$ cat src/rtl/msp_spi_slave_nlane.sv
// Oversampled N-lane MSP SPI command/response slave in the fabric clock domain.
// Define MSP_SPI_TIMEOUT_EN to add the CMD/RESP inactivity timeout.
module msp_spi_slave_nlane #(
    parameter int LANES          = 1,
    parameter int CMD_W          = 64,
    parameter int RESP_W         = 64,
    parameter int SYNC_STAGES    = 2,
    parameter int TIMEOUT_CYCLES = 4096
) (
    input  logic              clk,
    input  logic              rst,
    input  logic              spi_clk,
    input  logic [LANES-1:0]  spi_din,
    output logic [LANES-1:0]  spi_dout,
    output logic              spi_doe,
    output logic              cmd_valid,
    input  logic              cmd_ready,
    output logic [CMD_W-1:0]  cmd_data,
    input  logic              resp_valid,
    output logic              resp_ready,
    input  logic [RESP_W-1:0] resp_data,
    output logic              busy,
    output logic              overrun
);
    localparam int CMD_BEATS  = CMD_W / LANES;
    localparam int RESP_BEATS = RESP_W / LANES;
    localparam int MAX_BEATS  = (CMD_BEATS > RESP_BEATS) ? CMD_BEATS : RESP_BEATS;
    localparam int CNT_W      = $clog2(MAX_BEATS) + 1;

    if ((LANES != 1 && LANES != 2 && LANES != 4 && LANES != 8) ||
        (CMD_W % LANES != 0) || (RESP_W % LANES != 0) ||
        (SYNC_STAGES < 2) || (TIMEOUT_CYCLES < 1)) begin : g_param_err
        $error("msp_spi_slave_nlane: illegal parameter set");
    end

    typedef enum logic [2:0] {IDLE, CMD, CMD_HOLD, RESP_WAIT, RESP} state_t;

    state_t                            state_q;
    logic [SYNC_STAGES-1:0]            sclk_q;
    logic [SYNC_STAGES-1:0][LANES-1:0] din_q;
    logic                              sclk_prev_q;
    logic [CMD_W-1:0]                  cmd_sh_q, cmd_sh_d;
    logic [CMD_W-1:0]                  cmd_data_q;
    logic [RESP_W-1:0]                 resp_sh_q;
    logic [CNT_W-1:0]                  cnt_q, cnt_d;
    logic                              cmd_valid_q;
    logic                              doe_q;
    logic                              overrun_q;
    logic                              rise, fall, timeout;
    logic [LANES-1:0]                  din_s;

    always_ff @(posedge clk or posedge rst) begin
        if (rst) begin
            sclk_q      <= '0;
            din_q       <= '0;
            sclk_prev_q <= 1'b0;
        end else begin
            sclk_q      <= {sclk_q[SYNC_STAGES-2:0], spi_clk};
            din_q       <= {din_q[SYNC_STAGES-2:0], spi_din};
            sclk_prev_q <= sclk_q[SYNC_STAGES-1];
        end
    end

    assign rise  = sclk_q[SYNC_STAGES-1] & ~sclk_prev_q;
    assign fall  = ~sclk_q[SYNC_STAGES-1] & sclk_prev_q;
    assign din_s = din_q[SYNC_STAGES-1];

    // A command always starts from an empty register, so nothing survives an abort
    assign cmd_sh_d = (state_q == IDLE) ? CMD_W'(din_s)
                                        : ((cmd_sh_q << LANES) | CMD_W'(din_s));
    assign cnt_d    = (state_q == IDLE) ? CNT_W'(1) : cnt_q + 1'b1;

`ifdef MSP_SPI_TIMEOUT_EN
    localparam int TO_W = $clog2(TIMEOUT_CYCLES + 1);
    logic [TO_W-1:0] to_cnt_q;
    logic            active, to_hit;

    assign active  = (state_q == CMD) || (state_q == RESP);
    assign to_hit  = (to_cnt_q == TO_W'(TIMEOUT_CYCLES));
    assign timeout = active && to_hit;

    // Held clear outside CMD/RESP so a long app wait cannot trip it on entry
    always_ff @(posedge clk or posedge rst) begin
        if (rst)
            to_cnt_q <= '0;
        else if (rise || fall || !active)
            to_cnt_q <= '0;
        else if (!to_hit)
            to_cnt_q <= to_cnt_q + 1'b1;
    end
`else
    assign timeout = 1'b0;
`endif

    always_ff @(posedge clk or posedge rst) begin
        if (rst) begin
            state_q     <= IDLE;
            cmd_sh_q    <= '0;
            cmd_data_q  <= '0;
            resp_sh_q   <= '0;
            cnt_q       <= '0;
            cmd_valid_q <= 1'b0;
            doe_q       <= 1'b0;
            overrun_q   <= 1'b0;
        end else begin
            unique case (state_q)
                IDLE, CMD: begin
                    if (rise) begin
                        if (cnt_d == CNT_W'(CMD_BEATS)) begin
                            cmd_data_q  <= cmd_sh_d;
                            cmd_valid_q <= 1'b1;
                            cnt_q       <= '0;
                            state_q     <= CMD_HOLD;
                        end else begin
                            cmd_sh_q <= cmd_sh_d;
                            cnt_q    <= cnt_d;
                            state_q  <= CMD;
                        end
                    end else if (timeout) begin
                        cmd_sh_q <= '0;
                        cnt_q    <= '0;
                        state_q  <= IDLE;
                    end
                end
                CMD_HOLD: begin
                    if (rise)
                        overrun_q <= 1'b1;
                    if (cmd_ready) begin
                        cmd_valid_q <= 1'b0;
                        state_q     <= RESP_WAIT;
                    end
                end
                RESP_WAIT: begin
                    if (rise)
                        overrun_q <= 1'b1;
                    if (resp_valid) begin
                        resp_sh_q <= resp_data;
                        doe_q     <= 1'b1;
                        cnt_q     <= '0;
                        state_q   <= RESP;
                    end
                end
                RESP: begin
                    if (rise) begin
                        cnt_q <= cnt_q + 1'b1;
                    end else if (fall && cnt_q == CNT_W'(RESP_BEATS)) begin
                        resp_sh_q <= '0;
                        doe_q     <= 1'b0;
                        cnt_q     <= '0;
                        state_q   <= IDLE;
                    end else if (fall && cnt_q != '0) begin
                        resp_sh_q <= resp_sh_q << LANES;
                    end else if (timeout) begin
                        resp_sh_q <= '0;
                        doe_q     <= 1'b0;
                        cnt_q     <= '0;
                        state_q   <= IDLE;
                    end
                end
                default: state_q <= IDLE;
            endcase
        end
    end

    assign spi_dout   = resp_sh_q[RESP_W-1 -: LANES];
    assign spi_doe    = doe_q;
    assign cmd_valid  = cmd_valid_q;
    assign cmd_data   = cmd_data_q;
    assign resp_ready = (state_q == RESP_WAIT);
    assign busy       = (state_q != IDLE);
    assign overrun    = overrun_q;

endmodule

$ cat config.mk
export PLATFORM = ihp-sg13g2
export DESIGN_NAME = msp_spi_slave_nlane
export DESIGN_NICKNAME = d
export VERILOG_FILES = /design/src/rtl/msp_spi_slave_nlane.sv
export SDC_FILE = /design/constraint.sdc
export NUM_CORES = 1
export LEC_CHECK = 0
export BUFFER_PORTS_ARGS = -buffer_cell sg13g2_buf_2
export CAP_MARGIN = 5
export CORE_MARGIN = 20
export CORE_UTILIZATION = 45
export DETAILED_ROUTE_END_ITERATION = 10
export PLACE_DENSITY_LB_ADDON = 0.15
export RECOVER_POWER = 25
export SYNTH_ARGS = -nofsm -noshare
export SYNTH_HDL_FRONTEND = slang
export SYNTH_SLANG_ARGS = --single-unit
$ cat constraint.sdc
create_clock -name clk -period 5.6 [get_ports clk]
set_input_delay 0.84 -clock clk [delete_from_list [all_inputs] [get_ports clk]]
set_output_delay 0.84 -clock clk [all_outputs]
set_load 0.01 [all_outputs]
==> results of run 1 <==
per-layer routing:
metal   track usage  part of all wire
Metal3       0.1204              0.48
Metal4            0            0.0047
Metal2       0.1634              0.51
Metal5            0                 0
power by group through the flow:
stage	registers, W	clock network (W)	logic [W]
finish	0.00247	0.00124	0.000285
global route	0.00249	0.00131	0.000326
CTS	0.00248	0.00125	0.000291
detailed placement	0.00249	0	0.000289
global placement	0.00248	0	0.000278
floorplan	0.00248	0	0.000212
cells in the mapped netlist (all sizes together):
library cell | n | area [um2]
inv | 7 | 38.10
nand2 | 72 | 522.5
buf | 55 | 889.1
nor4 | 1 | 10.89
a22oi | 69 | 748.6
and3 | 1 | 12.70
xor2 | 1 | 14.52
dfrbpq | 209 | 10240
a21o | 6 | 76.20
a21oi | 7 | 63.50
or3 | 2 | 25.40
nor2 | 6 | 47.17
nand3 | 4 | 36.29
xnor2 | 1 | 14.52
o21ai | 72 | 653.2
nand2b | 5 | 45.36
nand4 | 3 | 32.66
mux2 | 127 | 2304
nand3b | 1 | 12.70
and2 | 67 | 607.8
nor3 | 4 | 43.55
nor2b | 6 | 54.43
or2 | 4 | 36.29
registers in the layout, summed over array words and instances (netlist names):
register,flops
cmd_data,64
resp_sh_q,64
cmd_sh_q,63
cnt_q,7
state_q,3
sclk_q,2
cmd_valid,1
din_q,1
din_s,1
overrun,1
sclk_prev_q,1
spi_doe,1
cell families after synthesis:
group	count (synthesis)	synth area share
xor gates and xnor gates	2	0.001756
DFF	209	0.6195
AOI/OAI and AO/OA	154	0.09326
muxes	127	0.1394
buffers and inverters	62	0.05609
and+or+nand+nor	176	0.09002
layout make-up:
type / instances / area, um2
multi-input cells: 459 / 5358
flip-flops and latches: 209 / 10240
repair buffers: 242 / 1912
clock inverters: 1 / 5.443
fillers: 1859 / 16400
inverters: 7 / 38.10
clock buffers: 34 / 1433
worst max-delay path, cell delays in order (launching register included):
cell      delay, ps
dfrbpq_1        270
nand3_1         190
nor3_1          250
a21o_1          310
buf_1           210
buf_1           170
buf_1           210
buf_1           240
buf_1           220
mux2_1          200
metrics by stage:
stage / util / hold slack (ps) / instances / power [W] / setup slack [ps]
4_1_cts: 0.5395 / 197.4 / 952 / 0.004020 / 3274
2_1_floorplan: - / 183.6 / 730 / 0.002694 / 1011
5_1_grt: 0.5366 / 198.1 / 952 / 0.004125 / 3033
3_5_place_dp: 0.4988 / 188.2 / 917 / 0.002780 / 3010
3_3_place_gp: 0.4988 / 184.6 / 917 / 0.002761 / 3112
6_report: 0.5366 / 194.7 / 952 / 0.004001 / 3204
worst paths after layout:
path	start	endpoint	slack [ps]	depth (start not counted)
min	sclk_q[0]	sclk_q[1]	190	0
max in group asynchronous	rst	resp_sh_q[46]	3500	7
max	cnt_q[0]	cmd_sh_q[26]	3200	9
max reg2reg	cnt_q[0]	cmd_sh_q[26]	3200	9
min reg2reg	sclk_q[0]	sclk_q[1]	190	0
min in group asynchronous	rst	resp_sh_q[14]	890	2
==> reports/metrics.yaml, run 1 <==
die:
  dieArea_mm2: 0.05367
  pin_count: 140
  fp.dieW_um: 231.7
  start_util: 0.4672
  core_region_area_mm2: 0.03538
  rows: 49
  die_height_um: 231.7
  n_tap_cell: 0
power_and_ir_drop:
  p_seq_frac: 0.618
  netSwitchingFraction: 0.1685
  pwr-share-clk: 0.310
  p_per_area_mw_per_mm2: 210.7
  p_switching_w: 0.0006744
  p_leak_nw: 1162
  p_int_w: 0.003326
  combinationalPowerShare: 0.071
  ir_drop_uv: 2514
drt:
  drc_errors: 0
  dr_wl_metal4_um: 134
  antenna_left: 0
  drt_iter0_drc: 223
  drt-metal2-wl_mm: 14.68
  avgRoutedWirePerCell_um: 30.14
  drt_wl_total_mm: 28.69
  wl_metal3_mm: 13.88
  vias: 6059
  drtPass1Iterations: 4
  avgViaCountPerCell: 6.364
sta:
  period_needed_ps: 2396
  hold_viol_final: 0
  slew_violations: 0
  setup_viol: 0
  max_freq_ghz: 0.4173
  worstMarginPinSlew_ps: 311.0
  tns_ps: 0
  grt_setup_unrepaired: "false"
  drv_fanout: 0
  finClkSkew_ps: 7.886
  relSlewSlack: 0.8760
  fin_crit_sh: 0.4279
cells_and_area:
  stdcell_area_mm2: 0.01899
  final_cell_mix: "dfrbpq_1 (209), buf_1 (156), mux2_1 (127), buf_2 (86)"
  final_common_cell: "dfrbpq_1"
  drive_gt1_frac: 0.1271
  antennaDiodeCount: 0
  synthToLayoutAreaGrowth_pct: 14.85
  nets: 1021
worst_setup_path:
  startpoint_type: "flip-flop"
  critical_path_arrival_ps: 2580
  end_kind: "flip-flop"
  required_ps: 5780
  critical_path_class: "flip-flop to flip-flop"
  crit_path_max_fanout: 8
place:
  gp_congestion: 0.5625
  port_buffers: 139
  dp_hpwl_mm: 22.03
  placed_area_mm2: 0.01765
status:
  status: "finished, final reports clean"
logic_synthesis:
  syn-cell-area_mm2: 0.01653
  yosysWarningCount: 1
  syn-num-nets: 800
  syn_inst: 730
  seq_area_frac_synth: 0.6195
  ys_ff_latch: 209
  synth_cell_types: 29
  avgSynthCellArea_um2: 22.65
global_route:
  grt_overflow: 0
  grt_antenna_before_repair: 0
  grt_pass1_vias: 6647
  grt_usage: 0.06992
  grt_pass1_wl_mm: 45.14
  grt_max_degree: 9
clock_network:
  ctsHoldBuffers: 0
  clk_pin_slew_worst_paths_ps: 30
  cts_tree: "done"
  clk_latency_ps: 300
  htree_levels: 2
  cts_root_buffer: "buf_8"
  cts_setup_buffers: 0
  cts_buffer_depth: 3
  cts_resized: 0
  clock_sinks: 209
  cts_buffers: 32
hold_path:
  hold_class: "flip-flop to flip-flop"
run:
  maxCapViolCount: 0
Power figures use the tool's default switching activity.
==> inputs of run 2 (changes only) <==
--- a/config.mk
+++ b/config.mk
@@ -5,6 +5,7 @@
 export SDC_FILE = /design/constraint.sdc
 export NUM_CORES = 1
 export LEC_CHECK = 0
+export ABC_AREA = 1
 export BUFFER_PORTS_ARGS = -buffer_cell sg13g2_buf_2
 export CAP_MARGIN = 5
 export CORE_MARGIN = 20
==> constraint.sdc (replaced) <==
create_clock -name clk -period 1.95 [get_ports clk]
set_input_delay 0.2925 -clock clk [delete_from_list [all_inputs] [get_ports clk]]
set_output_delay 0.2925 -clock clk [all_outputs]
set_load 0.01 [all_outputs]
==> reports/metrics.yaml, run 2 <==
clock_network:
  htree_levels: 2  # unchanged
  cts_buffers: 32  # unchanged
  clk_latency_ps: 300  # about the same
  cts_buffer_depth: 3  # unchanged
  cts_tree: "done"
  clk_pin_slew_worst_paths_ps: 30  # about the same
  cts_resized: 0  # unchanged
  cts_root_buffer: "buf_8"
  clock_sinks: 209  # unchanged
  cts_setup_buffers: 0  # unchanged
  ctsHoldBuffers: 0  # unchanged
die:
  start_util: 0.4585  # -0.008732
  n_tap_cell: 0  # unchanged
  die_height_um: 243.6  # +5.1%
  dieArea_mm2: 0.05933  # +11%
  fp.dieW_um: 243.6  # +5.1%
  core_region_area_mm2: 0.04068  # +15%
  rows: 53  # +8.2%
  pin_count: 140  # unchanged
logic_synthesis:
  muxShareOfSynthArea: 0  # -0.1394
  syn-cell-area_mm2: 0.01865  # +13%
  synth_compound_area_frac: 0.06927  # -0.02399
  synth_cell_types: 24  # -17%
  synthSimpleGateAreaFrac: 0.2636  # +0.1736
  syn_inst: 1211  # +66%
  syn-num-nets: 1281  # +60%
  ys_top_cells_by_count: "nand2_1 (521), dfrbpq_1 (209), inv_1 (141)"
  synth.most_common_cell: "nand2_1"
  synth-xor-area-share: 0.001557  # -0.0001997
  synth_flop_cell: "dfrbpq_1"
  synth.area.top_cells: "dfrbpq_1 (55%), nand2_1 (20%), o21ai_1 (6.5%)"
  seq_area_frac_synth: 0.5490  # -0.07042
  ys_ff_latch: 209  # unchanged
  avgSynthCellArea_um2: 15.40  # -32%
  yosysWarningCount: 1  # unchanged
  synth_comb_area_leader: "simple AND/OR/NAND/NOR gates"
  synth_top_area_frac: 0.5490  # -0.07042
  synth_top_cell_by_area: "dfrbpq_1"
global_route:
  grt_overflow: 0  # unchanged
  grt_pass1_vias: 8716  # +31%
  grt_pass1_wl_mm: 53.21  # +18%
  grt_antenna_before_repair: 0  # unchanged
  grt_usage: 0.07422  # +0.004306
  grt_max_degree: 9  # unchanged
cells_and_area:
  drive_gt1_frac: 0.1268  # -0.0003115
  postLayoutCoreUtil: 0.5201  # -0.01642
  nets: 1536  # +50%
  synthToLayoutAreaGrowth_pct: 13.46
  antennaDiodeCount: 0  # unchanged
  final_cell_mix: "nand2_1 (521), dfrbpq_1 (209), buf_1 (158), buf_2 (143), inv_1 (142)"
  final_common_cell: "nand2_1"
drt:
  antenna_left: 0  # unchanged
  dr_wl_metal4_um: 164  # +22%
  wl_metal3_mm: 15.66  # +13%
  drc_errors: 0  # unchanged
  avgRoutedWirePerCell_um: 22.64  # -25%
  drtPass1Iterations: 4  # unchanged
  drt-metal2-wl_mm: 17.39  # +18%
  vias: 8080  # +33%
  drt_iter0_drc: 329  # +48%
  drt_wl_total_mm: 33.21  # +16%
  avgViaCountPerCell: 5.508  # -13%
worst_setup_path:
  critical_path_arrival_ps: 1920  # -660 ps
  crit_path_max_fanout: 8  # unchanged
  startpoint: "cnt_q[0]"
  required_ps: 2110  # -3670 ps
  startpoint_type: "flip-flop"
  critical_path_class: "flip-flop to flip-flop"
  r2r-start: "cnt_q[0]"
  end_kind: "flip-flop"
sta:
  finClkSkew_ps: 4.183  # -3.703 ps
  tns_ps: 0  # unchanged
  setup_viol: 0  # unchanged
  fin_crit_sh: 0.8993  # +0.4714
  drv_fanout: 0  # unchanged
  period_needed_ps: 1754  # -642.5 ps
  relSlewSlack: 0.8623  # -0.01369
  worstMarginPinSlew_ps: 345.3  # +34.32 ps
  hold_viol_final: 0  # unchanged
  max_freq_ghz: 0.5702  # +37%
  grt_setup_unrepaired: "false"
  slew_violations: 0  # unchanged
power_and_ir_drop:
  p_leak_nw: 1312  # +13%
  p_per_area_mw_per_mm2: 481.3  # +130%
  ir_drop_uv: 17890  # +610%
hold_path:
  hold_class: "input pin to flip-flop"
  min_from: "spi_din"
place:
  dp_hpwl_mm: 25.16  # +14%
  gp_congestion: 0.5289  # -6.0%
  port_buffers: 139  # unchanged
status:
  status: "finished, final reports clean"
run:
  maxCapViolCount: 0  # unchanged
## run 2: cell types whose count changed in the layout (fill, tap and decap cells not counted), moves of 67 or more
cell     before  now
and2_1       67    0
a22oi_1      69    0
nand2_1      72  521
mux2_1      127    0
inv_1         8  142
## run 2: worst paths after layout
kind | cells past startpoint | slack [ps] | to
max | 10 | 200 | cmd_data[41]
min | 1 | 80 | din_q[0]
max reg2reg | 10 | 200 | cmd_data[41]
min reg2reg | 0 | 200 | sclk_q[1]
max in group asynchronous | 5 | 740 | cmd_data[48]
min in group asynchronous | 2 | 380 | cnt_q[0]
## run 2: layer usage
| metal | vias to the layer above | track usage | share of wire |
|---|---|---|---|
| Metal5 | - | 0 | 0 |
| Metal4 | 0 | 0 | 0.0049 |
| Metal3 | 37 | 0.1260 | 0.47 |
| Metal2 | 3590 | 0.1757 | 0.52 |
| Metal1 | 4453 | - | - |
## run 2: stage by stage
step                      setup WS, ps  instance area [um2]  power, W  instances  hold slack [ps]
after global routing             25.27                21160   0.01046       1467            45.72
after CTS                        113.2                21170   0.01024       1466            57.06
after floorplan                  531.9                18650  0.006524       1211            183.6
final                            196.4                21160   0.01018       1467            80.54
after detailed placement         114.9                19740  0.006660       1431            189.2
after global placement           348.7                19700  0.006658       1426            186.0
## run 2: cell type report
cell class | instances | area [um2]
flip-flops and latches | 209 | 10240
clock buffers | 34 | 1433
fillers | 2380 | 19520
inverters | 143 | 785.6
clock inverters | 1 | 5.443
repair buffers | 302 | 2459
multi-input cells | 778 | 6236
## run 2: power breakdown
part,switching (W),internal (W),total [W]
sequential,0.0000670,0.00610,0.00616
combinational,0.000250,0.000193,0.000442
clock,0.00124,0.00234,0.00358
total,0.00156,0.00863,0.0102
## run 2: cells by family (layout without fill, tap and decap cells)
family	after synthesis	count (layout)
buffers and inverters	224	480
DFF	209	209
xor gates and xnor gates	2	2
AOI/OAI and AO/OA	142	142
and+or+nand+nor	634	634
## run 2: worst max-delay path, cell delays in order (launching register included)
cell and delay [ps]:
dfrbpq_1 210, nand3_1 130, nor3_2 140, nand3_1 160
nor2_2 110, nand2_2 160, buf_1 200, buf_2 110
buf_1 110, buf_1 150, o21ai_1 120
